<file path="config.mk">
export PLATFORM = asap7
export DESIGN_NAME = demux1to2_5bits_buffered
export DESIGN_NICKNAME = d
export VERILOG_FILES = /design/src/rtl/demux1to2_5bits_buffered_pkg.sv /design/src/rtl/demux_out_fifo.sv /design/src/rtl/demux1to2_5bits_buffered.sv
export SDC_FILE = /design/constraint.sdc
export NUM_CORES = 1
export LEC_CHECK = 0
export BUFFER_PORTS_ARGS = -buffer_cell BUFx4_ASAP7_75t_R
export CORE_MARGIN = 1
export CORE_UTILIZATION = 55
export CORNER = WC
export CTS_CLUSTER_SIZE = 24
export DETAILED_ROUTE_END_ITERATION = 10
export PLACE_DENSITY = 0.84
export REMOVE_ABC_BUFFERS = 1
export SLEW_MARGIN = 20
export SYNTH_ARGS = -nofsm -noshare
export SYNTH_HDL_FRONTEND = slang
export SYNTH_HIERARCHICAL = 1
export SYNTH_MINIMUM_KEEP_SIZE = 0
export SYNTH_SLANG_ARGS = --single-unit
</file>
<file path="constraint.sdc">
# times in ps, capacitances in fF
create_clock -name clock -period 665 [get_ports clock]
set_input_delay 133 -clock clock [delete_from_list [all_inputs] [get_ports clock]]
set_output_delay 133 -clock clock [all_outputs]
set_load 1 [all_outputs]
</file>
<file path="src/rtl/demux1to2_5bits_buffered_pkg.sv">
// ----------------------------------------------------------------------------
// demux1to2_5bits_buffered_pkg
//  Definitions shared by the 1:2 buffered demux and its output FIFO.
//  The width and select encodings match the 2:1 mux family so that words
//  routed onto the shared bus by the mux come back out on the same channel.
// ----------------------------------------------------------------------------
package demux1to2_5bits_buffered_pkg;

   // Bus width shared with the Mux2to1_5bits family.
   localparam int MUX_WIDTH = 5;

   // in_sel encodings: which output a word is steered to.
   localparam logic SEL_OUT0 = 1'b0;
   localparam logic SEL_OUT1 = 1'b1;

   // Number of output channels.
   localparam int NUM_OUT = 2;

   // Status of one output FIFO, grouped for readability in the top level.
   typedef struct packed {
      logic full;
      logic empty;
   } fifo_stat_t;

endpackage : demux1to2_5bits_buffered_pkg

</file>
<file path="src/rtl/demux_out_fifo.sv">
// ----------------------------------------------------------------------------
// demux_out_fifo
//  Small synchronous first-word-fall-through FIFO used on each demux output.
//  Ports:
//    clock     in   rising-edge clock
//    reset     in   asynchronous, active-high reset
//    push      in   write data_in (ignored when full)
//    pop       in   remove head word (ignored when empty)
//    data_in   in   WIDTH word to write
//    data_out  out  head word; holds the last popped word while empty
//    full      out  occupancy == DEPTH
//    empty     out  occupancy == 0
//  DEPTH must be a power of 2 and >= 2 so the pointers wrap naturally.
// ----------------------------------------------------------------------------
module demux_out_fifo
   import demux1to2_5bits_buffered_pkg::*;
#(
   parameter int WIDTH = MUX_WIDTH,
   parameter int DEPTH = 4
) (
   input  logic             clock,
   input  logic             reset,
   input  logic             push,
   input  logic             pop,
   input  logic [WIDTH-1:0] data_in,
   output logic [WIDTH-1:0] data_out,
   output logic             full,
   output logic             empty
);

   localparam int AW = $clog2(DEPTH);

   logic [WIDTH-1:0] mem [DEPTH];
   logic [AW-1:0]    wptr;
   logic [AW-1:0]    rptr;
   logic [AW:0]      occ;
   logic [WIDTH-1:0] last_q;   // last popped word, shown while empty
   logic             do_push;
   logic             do_pop;

   assign full    = (occ == (AW+1)'(DEPTH));
   assign empty   = (occ == '0);
   assign do_push = push & ~full;
   assign do_pop  = pop & ~empty;

   // Storage carries no reset; it is never visible while empty.
   always_ff @(posedge clock) begin
      if (do_push) mem[wptr] <= data_in;
   end

   always_ff @(posedge clock or posedge reset) begin
      if (reset) begin
         wptr   <= '0;
         rptr   <= '0;
         occ    <= '0;
         last_q <= '0;
      end else begin
         if (do_push) wptr <= wptr + 1'b1;
         if (do_pop) begin
            rptr   <= rptr + 1'b1;
            last_q <= mem[rptr];
         end
         // Simultaneous push and pop leaves occupancy unchanged.
         case ({do_push, do_pop})
            2'b10:   occ <= occ + 1'b1;
            2'b01:   occ <= occ - 1'b1;
            default: occ <= occ;
         endcase
      end
   end

   // Fall-through head; after draining, keep presenting the last word so
   // the output bus does not toggle on stale storage.
   assign data_out = empty ? last_q : mem[rptr];

endmodule : demux_out_fifo

</file>
<file path="src/rtl/demux1to2_5bits_buffered.sv">
// ----------------------------------------------------------------------------
// demux1to2_5bits_buffered
//  Steers one WIDTH-bit input stream to one of two output streams, chosen per
//  word by in_sel. Each output has its own FIFO so a stalled consumer on one
//  side never blocks the other side.
//  Ports:
//    clock, reset            rising-edge clock, async active-high reset
//    in_data/in_sel/in_valid input word, destination select, valid
//    in_ready                selected output FIFO has room
//    outX_data/valid/ready   per-output FWFT stream (X = 0, 1)
//    count0/count1           words accepted per output, wraps mod 2^CNTW
// ----------------------------------------------------------------------------
module demux1to2_5bits_buffered
   import demux1to2_5bits_buffered_pkg::*;
#(
   parameter int WIDTH = MUX_WIDTH,
   parameter int DEPTH = 4,
   parameter int CNTW  = 8
) (
   input  logic             clock,
   input  logic             reset,
   input  logic [WIDTH-1:0] in_data,
   input  logic             in_sel,
   input  logic             in_valid,
   output logic             in_ready,
   output logic [WIDTH-1:0] out0_data,
   output logic             out0_valid,
   input  logic             out0_ready,
   output logic [WIDTH-1:0] out1_data,
   output logic             out1_valid,
   input  logic             out1_ready,
   output logic [CNTW-1:0]  count0,
   output logic [CNTW-1:0]  count1
);

   fifo_stat_t [NUM_OUT-1:0]            stat;
   logic       [NUM_OUT-1:0]            push_en;
   logic       [NUM_OUT-1:0]            pop_en;
   logic       [NUM_OUT-1:0]            fifo_full;
   logic       [NUM_OUT-1:0]            fifo_empty;
   logic       [NUM_OUT-1:0][WIDTH-1:0] fifo_dout;
   logic       [NUM_OUT-1:0][CNTW-1:0]  cnt;
   logic                                accept;

   // Ready depends only on the selected FIFO, never on in_valid or on the
   // other FIFO; a full FIFO refuses a push even if it pops this cycle.
   assign in_ready = ~fifo_full[in_sel];
   assign accept   = in_valid & in_ready;

   assign pop_en[SEL_OUT0] = out0_ready & ~fifo_empty[SEL_OUT0];
   assign pop_en[SEL_OUT1] = out1_ready & ~fifo_empty[SEL_OUT1];

   for (genvar g = 0; g < NUM_OUT; g++) begin : g_out
      // in_valid gates the decode so an undriven in_sel while idle is harmless.
      assign push_en[g]    = accept & (in_sel == 1'(g));
      assign fifo_full[g]  = stat[g].full;
      assign fifo_empty[g] = stat[g].empty;

      demux_out_fifo #(
         .WIDTH (WIDTH),
         .DEPTH (DEPTH)
      ) u_fifo (
         .clock    (clock),
         .reset    (reset),
         .push     (push_en[g]),
         .pop      (pop_en[g]),
         .data_in  (in_data),
         .data_out (fifo_dout[g]),
         .full     (stat[g].full),
         .empty    (stat[g].empty)
      );

      always_ff @(posedge clock or posedge reset) begin
         if (reset)           cnt[g] <= '0;
         else if (push_en[g]) cnt[g] <= cnt[g] + 1'b1;
      end
   end

   assign out0_data  = fifo_dout[SEL_OUT0];
   assign out0_valid = ~fifo_empty[SEL_OUT0];
   assign out1_data  = fifo_dout[SEL_OUT1];
   assign out1_valid = ~fifo_empty[SEL_OUT1];
   assign count0     = cnt[SEL_OUT0];
   assign count1     = cnt[SEL_OUT1];

endmodule : demux1to2_5bits_buffered
</file>
After elaboration in Yosys (flattened, before gate mapping)

Memory sizes are Yosys's and may differ from the RTL's.
Cells that the tools add are included.

Register bits after elaboration: 40
Memory bits (writable): 40
Output and inout bits: 29
Memories: 2

Add/subtract/negate cells: 10
Magnitude comparators: 1
Equality and inequality tests: 6
Multiplexer cells: 10
Bitwise operators: 15
Reductions and logical operators: 4

Memory list:

| name                | words | bits a word | read ports | clocked after memory_dff | wr ports | line                 | text |
|---|---|---|---|---|---|---|---|
| g_out[0].u_fifo.mem | 4     | 5           | 1          | 0                        | 1        | demux_out_fifo.sv:33 | `logic [WIDTH-1:0] mem [DEPTH];` |
| g_out[1].u_fifo.mem | 4     | 5           | 1          | 0                        | 1        | demux_out_fifo.sv:33 |  |

Operator list:

| cell                                                                  | number |
|---|---|
| 8-bit by 1-bit adder with 8-bit output (second input constant)        | 2 |
| 3-bit case mux with 2 select lines                                    | 2 |
| 5-bit 2-to-1 mux                                                      | 2 |
| 1-bit bitwise AND                                                     | 9 |
| 2-bit by 1-bit adder with 2-bit output (second input constant)        | 4 |
| 3-bit by 1-bit adder with 3-bit output (second input constant)        | 2 |
| 3-bit == test (second input constant)                                 | 2 |
| 3-bit zero test                                                       | 2 |
| 1-bit 2-to-1 mux                                                      | 6 |
| 1-bit inverter                                                        | 6 |
| 3-bit by 1-bit subtractor with 3-bit output (second input constant)   | 2 |
| 2-bit by 1-bit == test with 1-bit output (second input constant)      | 2 |
| 2-bit == test (second input constant)                                 | 2 |
| 2-bit nonzero test                                                    | 2 |
| 1-bit by 2-bit < comparator with 1-bit output (second input constant) | 1 |

Depth between registers and ports, before layout

Gate-level depths: netlist (run 1).

Depth after elaboration: 9
Mapped depth: 11

By module

The synthesis (run 1) kept the hierarchy.

Modules (own cells, without submodules):

| module                   | times used | cells each | area an instance (um2) | sequential area each (um2) |
|---|---|---|---|---|
| demux_out_fifo           | 2          | 184        | 24.349                 | 10.381 |
| demux1to2_5bits_buffered | 1          | 82         | 11.970                 | 6.065 |

Worst setup path after synthesis (run 1)

No wires, ideal clock.

Kind: register to register
Start: register g_out[0].u_fifo.occ[0]
End: register g_out[0].u_fifo.occ[2]
Setup time: 10.6 ps
Arrival time: 468.5 ps
Data required time: 654.4 ps
Path slack: 186.0 ps
Stages on the path, launching flop included: 12
Path buffers: 3
Period minus slack after synthesis: 479.0 ps
Cells stage by stage: DFFASRHQNx1 > BUFx6f > NAND2x2 > NOR2x1 > INVx1 > AND3x1 > BUFx2 > INVx2 > OR3x1 > OR3x1 > OA211x2 > BUFx6f

Cells in the longest elaborated chain, start to end: 9
Elaborated cells between the ends (all ways): 18

Ends and longest elaborated chain:

| what                                                                             | line                           | text |
|---|---|---|
| start, declared                                                                  | demux_out_fifo.sv:36           | `logic [AW:0] occ;` |
| start signal, assigned                                                           | demux_out_fifo.sv:65           | `2'b10: occ <= occ + 1'b1;` |
| start signal, assigned                                                           | demux_out_fifo.sv:66           | `2'b01: occ <= occ - 1'b1;` |
| 3-bit == test (*)                                                                | demux_out_fifo.sv:41           | `assign full = (occ == (AW+1)'(DEPTH));` |
| net fifo_full[0]                                                                 | demux1to2_5bits_buffered.sv:39 | `logic [NUM_OUT-1:0] fifo_full;` |
| 1-bit 2-to-1 mux (not written as such) (*) (2 in series)                         | demux1to2_5bits_buffered.sv:47 | `assign in_ready = ~fifo_full[in_sel];` |
| 1-bit inverter (*)                                                               | demux1to2_5bits_buffered.sv:47 |  |
| 1-bit bitwise AND (*)                                                            | demux1to2_5bits_buffered.sv:48 | `assign accept = in_valid & in_ready;` |
| 1-bit bitwise AND (*)                                                            | demux1to2_5bits_buffered.sv:55 | `assign push_en[g] = accept & (in_sel == 1'(g));` |
| net push_en[0]                                                                   | demux1to2_5bits_buffered.sv:37 | `logic [NUM_OUT-1:0] push_en;` |
| 1-bit bitwise AND (*)                                                            | demux_out_fifo.sv:43           | `assign do_push = push & ~full;` |
| 2-bit by 1-bit == test with 1-bit output / 2-bit == test (equally long branches) | demux_out_fifo.sv:64           | `case ({do_push, do_pop})` |
| 3-bit case mux with 2 select lines / 2-bit nonzero test (equally long branches)  | -                              |  |

Mark *: on every way through the listed nets, which the timed path passes. The rest lies on a longest branch. The select of a mux whose other input is x is not followed.
A chain may end at the register's enable or synchronous reset.

Final worst setup path (run 1)

Start: register g_out[0].u_fifo.rptr[0]
End: output port out0_data[0]

Cells in the longest elaborated chain, start to end: 2

Ends and longest elaborated chain:

| what                   | line                           | text |
|---|---|---|
| start, declared        | demux_out_fifo.sv:35           | `logic [AW-1:0] rptr;` |
| start signal, assigned | demux_out_fifo.sv:60           | `rptr <= rptr + 1'b1;` |
| memory read 4 x 5 bit  | -                              |  |
| 5-bit 2-to-1 mux       | demux_out_fifo.sv:74           | `assign data_out = empty ? last_q : mem[rptr];` |
| end, declared          | demux1to2_5bits_buffered.sv:26 | `output logic [WIDTH-1:0] out0_data,` |

Every way passes these cells.

==> impl_metrics.csv, run 1 <==
group,metric,value,unit
outcome,outcome,"finished, final reports clean",
yosys,synthDistinctLibCells,30,
route,drc_errors,0,
power,seqPwrFrac,40.7,%
global_routing,grt_pass1_wl,1.58,mm
finish,drive_gt1_share,33.7,%
power,ir_drop,4.58,mV
floorplanning,initial_utilization,56.4,%
clock_tree,postCtsSetupRepairBufs,0,
floorplanning,die-area,156,sq um
sta,worst_clock_skew,11.4,ps
power,p_sw,0.220,mW
sta,setup_viol,0,
yosys,synth_area_per_cell,0.135,sq um
route,drtIter0Drc,59,
placement,dp_hpwl,707,microns
floorplanning,dieWidth,12.5,microns
run,cap_violations,0,
yosys,synth_area,60.7,sq um
sta,finalCritPeriodShare,92.4,%
floorplanning,core,107,sq um
power,power_density,9550,nW/um^2
critical_path,crit_type,"reg2out",
placement,place_ws,157,ps
placement,portBuffers,39,
finish,layout_commonest_cell,"INVx1",
critical_path,end_kind,"output port",
power,clkPwrFrac,9.1,%
sta,max_freq,1630,MHz
clock_tree,max-clock-path-buffers,2,
floorplanning,dieHeight,12.5,microns
critical_path,crit_path_top_delay_cell,"DFFASRHQNx1",
sta,whs,76.7,ps
route,vias_per_cell,6.47,
sta,finalHoldViolCount,0,
global_routing,gr-total-overflow,0,
clock_tree,cts_sinks,80,
critical_path,cp-start-kind,"flip-flop",
clock_tree,cts_hold_buf,0,
yosys,synth_cells,450,
finish,diodes,0,
global_routing,grt_pass1_vias,3542,
clock_tree,clock_latency,100,ps
floorplanning,rows,38,
finish,final_util,62.1,%
power,combPwrFrac,50.2,%
sta,slew_violations,0,
finish,num-fill-cells,560,
power,switching_share,34.5,%
power,p_leak,646,nW
clock_tree,cts_resized,0,
clock_tree,cts_made_buffers,9,
finish,syn_to_final_growth,10.0,%
worst_hold_path,hold_class,"in2async",
power,p_int,0.417,mW
finish,final_cell_mix,"INVx1, NAND2x1, DFFASRHQNx1, TIEHIx1, DFFHQNx1",
sta,totalNegativeSetupSlack,0,ps
route,ant_nets,0,
placement,gp_congestion,0.536,
critical_path,worstPathArrival,481,ps
clock_tree,cts-root-buf,"BUFx2",
critical_path,worst_path_largest_cell_delay,120,ps
yosys,synth-seq-cells,80,
sta,slew_headroom,36.6,%
critical_path,worstPathMaxFanout,18,
yosys,ys_seq_area_share,44.2,%
sta,period_minus_slack,614,ps
route,avgRoutedWirePerCell,1.60,microns
sta,rsz0062_at_grt,"false",
floorplanning,ios,40,
sta,worstMarginPinSlew,203,ps
finish,multi_input_comb_area,27.5,sq um
critical_path,required,532,ps
route,num_vias,3838,
global_routing,grt_max_degree,23,
route,drtPass1Iterations,4,
route,wirelength,948,microns
sta,setup_slack,50.8,ps
critical_path,crit_chain,"BUFx3 -> NAND2x1 -> OA211x2 -> AO21x1 -> OA21x2 -> BUFx4",
clock_tree,clkSlewWorstSetupHoldPaths,62,ps
finish,layout.nets,523,
finish,ff_latch_area,26.8,sq um
global_routing,grt.total_usage,7.83,%
yosys,yosysWarnings,34,
clock_tree,cts_tree,"done",
clock_tree,htree_levels,3,
power groups by stage:
stage                     sequential (mW)  clock [mW]  combinational (mW)
after floorplan                     0.266           0               0.239
after global placement              0.262           0               0.317
after detailed placement            0.264           0               0.321
after CTS                           0.259      0.0585               0.322
after global routing                0.264      0.0623               0.337
final                               0.259      0.0580               0.320
through the flow:
stage | cells | power (mW) | instance area, sq um
2_1_floorplan | 460 | 0.505 | 59.1
3_3_place_gp | 577 | 0.579 | 65.4
3_5_place_dp | 577 | 0.585 | 65.4
4_1_cts | 593 | 0.640 | 66.8
5_1_grt | 593 | 0.663 | 66.8
6_report | 593 | 0.638 | 66.8
critical path, delay by kind of cell, from the launching register on:
family	cells	cell delay [ps]
AO/OA/AOI/OAI	3	133
AND/OR/NAND/NOR	1	20
flip-flops	1	120
buffers and inverters	2	110
synthesized netlist by cell type (all sizes together):
| cell type | instances | share of area (%) |
|---|---|---|
| AO21 | 53 | 8.1 |
| AND2 | 9 | 1.3 |
| NAND2 | 49 | 7.5 |
| XNOR2 | 20 | 5.4 |
| NOR2 | 28 | 4.0 |
| OR3 | 14 | 2.0 |
| DFFASRHQN | 40 | 25 |
| OR5 | 3 | 0.60 |
| OR4 | 3 | 0.53 |
| INV | 67 | 4.9 |
| DFFHQN | 40 | 19 |
| XOR2 | 2 | 0.53 |
| AOI21 | 4 | 0.77 |
| AND3 | 26 | 3.8 |
| BUF | 27 | 5.3 |
| OR2 | 6 | 0.87 |
| OAI21 | 3 | 0.58 |
| OA21 | 33 | 5.6 |
| OA211 | 20 | 3.8 |
| TIEHI | 3 | 0.22 |
registers in the layout, indices dropped and copies added (netlist names):
register             count
count0                   8
count1                   8
g_out.u_fifo/last_q     10
g_out.u_fifo/mem        40
g_out.u_fifo/occ         6
g_out.u_fifo/rptr        4
g_out.u_fifo/wptr        4
per-layer routing:
layer,global-route usage (%),vias to the layer above,wire length [microns]
M1,-,1523,-
M2,18.1,2095,360
M3,15.4,197,465
M4,2.54,23,99
M5,2.44,0,23
M6,0,0,0
M7,0,-,0
layout make-up:
| class | instances | share of cell area [%] |
|---|---|---|
| flip-flops and latches | 80 | 40.2 |
| multi-input cells | 273 | 41.2 |
| clock buffers | 11 | 1.40 |
| repair buffers | 41 | 6.20 |
| tie cells | 40 | 2.62 |
| well taps | 76 | 3.32 |
| clock inverters | 5 | 0.590 |
| inverters | 67 | 4.46 |
kinds of logic (layout without fill, tap and decap cells):
logic type / Yosys count / after routing / synth area share, %
compound gates: 113 / 113 / 18.9
xor+xnor: 22 / 22 / 5.91
buf+inv: 94 / 124 / 10.2
flops: 80 / 80 / 44.2
other cells: 3 / 40 / 0.216
simple gates: 138 / 138 / 20.6
final timing paths:
kind                                                           from                                  end  slack [ps]  cells past startpoint
worst max-delay path            g_out[0].u_fifo/rptr[0]$_DFFE_PP0P_                         out0_data[0]          51                      6
worst min-delay path                                          reset   g_out[0].u_fifo/occ[2]$_DFFE_PP0P_          77                      2
worst max register to register   g_out[1].u_fifo/occ[0]$_DFFE_PP0P_   g_out[1].u_fifo/occ[2]$_DFFE_PP0P_         146                      8
worst min register to register                count1[7]$_DFFE_PP0P_                count1[7]$_DFFE_PP0P_         101                      2
max in group asynchronous                                     reset                count1[0]$_DFFE_PP0P_         522                      2
min in group clock                                       in_data[0]  g_out[0].u_fifo/mem[3][0]$_DFFE_PP_          77                      2
Note: power is estimated with default switching activity, not from simulation.
==> run 2: changes to the inputs <==
--- a/config.mk
+++ b/config.mk
@@ -11,11 +11,10 @@
 export CORNER = WC
 export CTS_CLUSTER_SIZE = 24
 export DETAILED_ROUTE_END_ITERATION = 10
-export PLACE_DENSITY = 0.84
+export GPL_ROUTABILITY_DRIVEN = 0
+export PLACE_DENSITY = 0.8
 export REMOVE_ABC_BUFFERS = 1
 export SLEW_MARGIN = 20
 export SYNTH_ARGS = -nofsm -noshare
 export SYNTH_HDL_FRONTEND = slang
-export SYNTH_HIERARCHICAL = 1
-export SYNTH_MINIMUM_KEEP_SIZE = 0
 export SYNTH_SLANG_ARGS = --single-unit
==> run 2 against run 1 <==
Against the previous run:
- global-route usage grew 0.30 points
- highest routed layer unchanged
- via count increased by 0.21%
- wire length is 4.5% higher
- clock-buffer cell count rose by 3
- clock power is 38% higher
- total power up 1.4%
- sequential share of layout area fell by 0.85 points
==> impl_metrics.csv, run 2 <==
group,metric,value,unit
clock_tree,cts-root-buf,"BUFx2",
floorplanning,dieWidth,12.4,microns
sta,setup_viol,0,
global_routing,grt.total_usage,8.13,%
finish,final_util,64.1,%
route,drtPass1Iterations,4,
floorplanning,core,106,sq um
yosys,synth_commonest_cells,"INVx1, AO21x1, NAND2x1",
worst_hold_path,hold_class,"in2async",
clock_tree,cts_made_buffers,9,
finish,largest_reg_flops,40,
yosys,ys_seq_area_share,45.1,%
critical_path,crit_type,"reg2out",
yosys,synth-seq-cells,80,
critical_path,cp-start-kind,"flip-flop",
critical_path,crit_top_cell,"BUFx4f",
sta,worstMarginPinSlew,219,ps
placement,dp_hpwl,739,microns
run,cap_violations,0,
finish,top_register,"g_out.u_fifo.mem",
floorplanning,dieHeight,12.4,microns
yosys,synth_area_per_cell,0.138,sq um
finish,layout.nets,521,
sta,finalCritPeriodShare,96.8,%
finish,fin_cells,591,
route,wl_m4,70,microns
sta,max_freq,1550,MHz
sta,whs,80.1,ps
yosys,synthFlopType,"DFFHQNx1",
sta,period_minus_slack,644,ps
route,drc_errors,0,
critical_path,required,532,ps
clock_tree,clock_latency,100,ps
clock_tree,clkSlewWorstSetupHoldPaths,61,ps
yosys,yosysWarnings,1,
placement,portBuffers,39,
clock_tree,cts_tree,"done",
power,ir_drop,4.48,mV
sta,finalHoldViolCount,0,
route,avgRoutedWirePerCell,1.68,microns
yosys,yosys.area.top_type,"DFFASRHQNx1",
sta,rsz0062_at_grt,"false",
critical_path,end_kind,"output port",
route,m3WireLength,504,microns
critical_path,critical-path-top-delay-family,"buffers and inverters",
finish,diodes,0,
finish,reg_top3,"g_out.u_fifo.mem (40), g_out.u_fifo.last_q (10)",
finish,layout_commonest_cell,"INVx1",
yosys,ys_top_cells_by_area,"DFFASRHQNx1, DFFHQNx1, AO21x1",
route,num_vias,3846,
critical_path,crit_chain,"BUFx4f -> BUFx4f -> NAND2x1 -> OA211x2 -> AO21x1 -> OA21x2 -> BUFx4",
finish,drive_gt1_share,31.7,%
yosys,yosysMostFrequentCell,"INVx1",
critical_path,crit_path_top_delay_cell,"DFFASRHQNx1",
route,highest_layer,"M5",
placement,place_inst,568,
clock_tree,cts_hold_buf,0,
yosys,synth_cells,432,
global_routing,grt_pass1_vias,3518,
power,power_density,9480,nW/um^2
route,ant_nets,0,
critical_path,worst_path_largest_cell_delay,133,ps
critical_path,worstPathArrival,511,ps
critical_path,critPathBufInv,3,
floorplanning,initial_utilization,56.0,%
global_routing,gr-total-overflow,0,
clock_tree,cts_sinks,80,
clock_tree,htree_levels,3,
power,p_leak,678,nW
route,drtIter0Drc,118,
route,vias_per_cell,6.51,
route,wl_m2,383,microns
power,power,0.647,mW
floorplanning,rows,38,
floorplanning,ios,40,
sta,slew_violations,0,
finish,syn_to_final_growth,14.6,%
critical_path,worstPathMaxFanout,9,
sta,worst_clock_skew,10.2,ps
finish,final_cell_mix,"INVx1, AO21x1, NAND2x1",
yosys,synth_area,59.5,sq um
global_routing,grt_pass1_wl,1.61,mm
outcome,outcome,"finished, final reports clean",
route,wirelength,991,microns
global_routing,grt_max_degree,29,
yosys,synth_top_area_share,25.5,%
yosys,synthDistinctLibCells,35,
yosys,synthArstFlopShare,50.0,%
floorplanning,die-area,154,sq um
sta,totalNegativeSetupSlack,0,ps
clock_tree,max-clock-path-buffers,2,
sta,slew_headroom,31.6,%
==> run 2: changes by cell type in the layout (fill, tap and decap cells not counted), sizes merged, moves of 5 or more <==
cell   previous run  this run
AND3             26        19
AND4              0         5
AO21             53        58
AOI21             4        12
BUF              52        63
INV              72        60
NOR2             28        20
==> run 2: cell type report <==
cell class / count / area, sq um
clock inverter: 2 / 0.160
fill: 532 / 38.2
tap: 76 / 2.22
clock buffer: 14 / 1.88
timing repair buffer: 49 / 4.88
inverter: 58 / 2.60
sequential: 80 / 26.8
multi-input combinational: 272 / 27.9
tie: 40 / 1.75
==> run 2: worst register-to-register path: cells and delay by family, from the launching register on <==
kind / cells / stage delay, ps
compound gates: 1 / 134
flops: 1 / 133
simple gates: 2 / 120
xor+xnor: 1 / 40
==> run 2: worst paths after layout <==
check                                                    startpoint                                  end  slack [ps]  depth (start not counted)
worst max-delay path            g_out[1].u_fifo.rptr[0]$_DFFE_PP0P_                         out1_data[4]          21                          7
worst min-delay path                                          reset                count0[7]$_DFFE_PP0P_          80                          2
worst max register to register   g_out[0].u_fifo.occ[0]$_DFFE_PP0P_                count0[2]$_DFFE_PP0P_         210                          4
worst min register to register                count1[6]$_DFFE_PP0P_                count1[7]$_DFFE_PP0P_          96                          2
max in group asynchronous                                     reset   g_out[1].u_fifo.occ[1]$_DFFE_PP0P_         428                          3
min in group clock                                       in_data[2]  g_out[1].u_fifo.mem[3][2]$_DFFE_PP_          80                          2
==> run 2: per-stage QoR <==
stage | worst slack [ps] | area [sq um]
3_3_place_gp | 138 | 65.5
3_5_place_dp | 125 | 65.5
5_1_grt | 0.0966 | 68.2
2_1_floorplan | 184 | 59.0
4_1_cts | 6.03 | 67.5
6_report | 21.4 | 68.2
==> run 2: power breakdown <==
part / leakage, nW / total (mW) / switching (mW) / internal (mW)
registers: 217 / 0.259 / 0.0548 / 0.204
clock network: 36.9 / 0.0802 / 0.0377 / 0.0425
logic: 424 / 0.308 / 0.126 / 0.181
==> run 2: logic make-up (layout without fill, tap and decap cells) <==
group | after synthesis | after routing | synth area share [%]
AND/OR/NAND/NOR | 129 | 129 | 20.1
AO/OA/AOI/OAI | 120 | 120 | 20.4
flip-flops | 80 | 80 | 45.1
buffers and inverters | 79 | 123 | 8.01
XOR/XNOR | 23 | 23 | 6.39
other | 1 | 40 | 0.0735
==> run 2: repair_timing <==
item | CTS | global route
setup buffers | 0 | 3
endpoints found under the setup margin | 0 | 5
gates resized for setup | 0 | 0
==> run 2: layer usage <==
| metal | vias to the layer above | global-route usage [%] |
|---|---|---|
| M7 | - | 0 |
| M1 | 1526 | - |
| M6 | 0 | 0 |
| M5 | 0 | 3.32 |
| M2 | 2142 | 18.3 |
| M3 | 148 | 16.4 |
| M4 | 30 | 1.87 |
==> run 3: changes to the inputs <==
--- a/config.mk
+++ b/config.mk
@@ -13,6 +13,7 @@
 export DETAILED_ROUTE_END_ITERATION = 10
 export GPL_ROUTABILITY_DRIVEN = 0
 export PLACE_DENSITY = 0.8
+export RECOVER_POWER = 50
 export REMOVE_ABC_BUFFERS = 1
 export SLEW_MARGIN = 20
 export SYNTH_ARGS = -nofsm -noshare
==> run 3 against run 2 <==
Against the previous run:
- the flow now finishes with violations (max-slew violations)
- clock-buffer cell count is the same
- global-route usage is the same
- highest routed layer unchanged
- largest cell class unchanged
- combinational power is essentially flat
==> impl_metrics.csv, run 3 (synthesized netlist as in run 2, its figures left out) <==
group,metric,value,unit
route,wl_m2,382,microns
critical_path,r2r-end,"count0[2]$_DFFE_PP0P_",
clock_tree,max-clock-path-buffers,2,
critical_path,crit_path_top_delay_cell,"DFFASRHQNx1",
finish,layout_commonest_cell,"INVx1",
global_routing,grtUsagem2,18.3,%
route,drtPass1Iterations,4,
global_routing,grt_pass1_vias,3518,
outcome,outcome,"complete, but fails checks",
clock_tree,cts_hold_buf,0,
finish,final_cell_mix,"INVx1, AO21x1, NAND2x1",
critical_path,critPathBufInv,3,
route,wirelength,993,microns
clock_tree,htree_levels,3,
finish,reg_top3,"g_out.u_fifo.mem (40), g_out.u_fifo.last_q (10)",
sta,worst_clock_skew,10.5,ps
floorplanning,die-area,154,sq um
route,m3WireLength,502,microns
finish,largest_reg_flops,40,
critical_path,end_kind,"output port",
sta,period_minus_slack,643,ps
global_routing,grt_max_degree,29,
finish,layout.nets,521,
critical_path,ff2ff_setup_slack,210,ps
critical_path,crit_type,"reg2out",
sta,setup_viol,0,
finish,drive_gt1_share,31.3,%
global_routing,globalRoutem3Util,16.4,%
global_routing,grt.busiest_layer,"M2",
clock_tree,clkSlewWorstSetupHoldPaths,61,ps
route,drtIter0Drc,134,
sta,worstMarginPinSlew,373,ps
critical_path,worstPathMaxFanout,9,
clock_tree,cts_made_buffers,9,
global_routing,grt.total_usage,8.13,%
clock_tree,clock_latency,100,ps
sta,setup_slack,22.5,ps
clock_tree,cts_sinks,80,
floorplanning,ios,40,
finish,final_area,68.1,sq um
floorplanning,dieHeight,12.4,microns
worst_hold_path,hold_class,"in2reg",
worst_hold_path,holdPathEnd,"g_out[1].u_fifo.mem[3][2]$_DFFE_PP_",
critical_path,crit_top_cell,"BUFx4f",
placement,place_inst,568,
critical_path,worst_path_largest_cell_delay,133,ps
sta,slew_violations,29,
clock_tree,cts-root-buf,"BUFx2",
placement,dp_hpwl,739,microns
sta,finalCritPeriodShare,96.6,%
finish,top_register,"g_out.u_fifo.mem",
critical_path,required,532,ps
sta,rsz0062_at_grt,"false",
global_routing,grt_pass1_wl,1.61,mm
sta,finalHoldViolCount,0,
placement,portBuffers,39,
route,wl_m4,74,microns
placement,place_ws,125,ps
floorplanning,dieWidth,12.4,microns
finish,diodes,0,
sta,max_freq,1560,MHz
floorplanning,rows,38,
critical_path,cp-start-kind,"flip-flop",
global_routing,gr-total-overflow,0,
finish,fin_cells,591,
finish,syn_to_final_growth,14.5,%
clock_tree,cts_tree,"done",
critical_path,worstPathArrival,510,ps
critical_path,critical-path-top-delay-family,"buffers and inverters",
critical_path,crit_chain,"BUFx4f -> BUFx4f -> NAND2x1 -> OA211x2 -> AO21x1 -> OA21x2 -> BUFx4",
power,p_leak,677,nW
route,drc_errors,0,
worst_hold_path,min_from,"in_data[2]",
power,ir_drop,4.48,mV
global_routing,grt_use_m4,1.87,%
outcome,violations,"max-slew violations",
critical_path,r2r_cells,4,
route,ant_nets,0,
floorplanning,core,106,sq um
floorplanning,initial_utilization,56.0,%
power,power_density,9480,nW/um^2
placement,place_area,65.5,sq um
run,cap_violations,0,
route,num_vias,3861,
sta,totalNegativeSetupSlack,0,ps
critical_path,worstReg2RegStart,"g_out[0].u_fifo.occ[1]$_DFFE_PP0P_",
worst_hold_path,hold_depth,2,
route,vias_per_cell,6.53,
route,avgRoutedWirePerCell,1.68,microns
sta,slew_headroom,-16.7,%
power,power,0.646,mW
==> run 3: cell count changes in the layout (fill, tap and decap cells not counted) <==
cell | previous run | this run
INVx1 | 54 | 55
INVx2 | 4 | 3
NAND2x2 | 4 | 3
NAND2x1 | 41 | 42
==> run 3: routing by layer <==
metal	share of wire [%]	vias to the layer above
M2	38	2146
M4	7.5	28
M3	51	161
M7	0	-
M5	3.3	0
M6	0	0
M1	-	1526
==> run 3: final cells by class <==
type	count	area, sq um
fill	533	38.2
inverter	58	2.58
timing repair buffer	49	4.88
clock buffer	14	1.88
sequential	80	26.8
tie	40	1.75
multi-input combinational	272	27.8
clock inverter	2	0.160
tap	76	2.22
==> run 3: how the worst max path moves through the flow <==
stage,slack [ps],endpoint,from,cells past startpoint
final,22,out1_data[4],g_out[1].u_fifo.rptr[0]$_DFFE_PP0P_,7
after global routing,0.1,out1_data[4],g_out[1].u_fifo.rptr[0]$_DFFE_PP0P_,7
after CTS,6,out1_data[0],g_out[1].u_fifo.rptr[0]$_DFFE_PP0P_,5
after detailed placement,125,out1_data[0],g_out[1].u_fifo.rptr[0]$_DFFE_PP0P_,5
after global placement,138,out1_data[4],g_out[1].u_fifo.rptr[0]$_DFFE_PP0P_,5
after floorplan,184,out0_data[0],g_out[0].u_fifo.rptr[0]$_DFFE_PP0P_,4
==> run 3: power breakdown <==
| group | internal [mW] | leakage [nW] | switching (mW) |
|---|---|---|---|
| sequential | 0.204 | 217 | 0.0545 |
| clock | 0.0426 | 36.9 | 0.0377 |
| combinational | 0.181 | 423 | 0.126 |
| total | 0.427 | 677 | 0.218 |
==> run 3: what timing repair did <==
action	in CTS	in global routing
setup buffers	0	3
resized for setup	0	0
setup endpoints to repair	0	5
==> run 3: through the flow <==
step                      hold WS, ps  utilization, %
after floorplan                  94.6               -
after detailed placement         99.8            61.6
after CTS                        75.8            63.5
after global placement           99.6            61.6
final                            80.3            64.0
after global routing             69.0            64.0
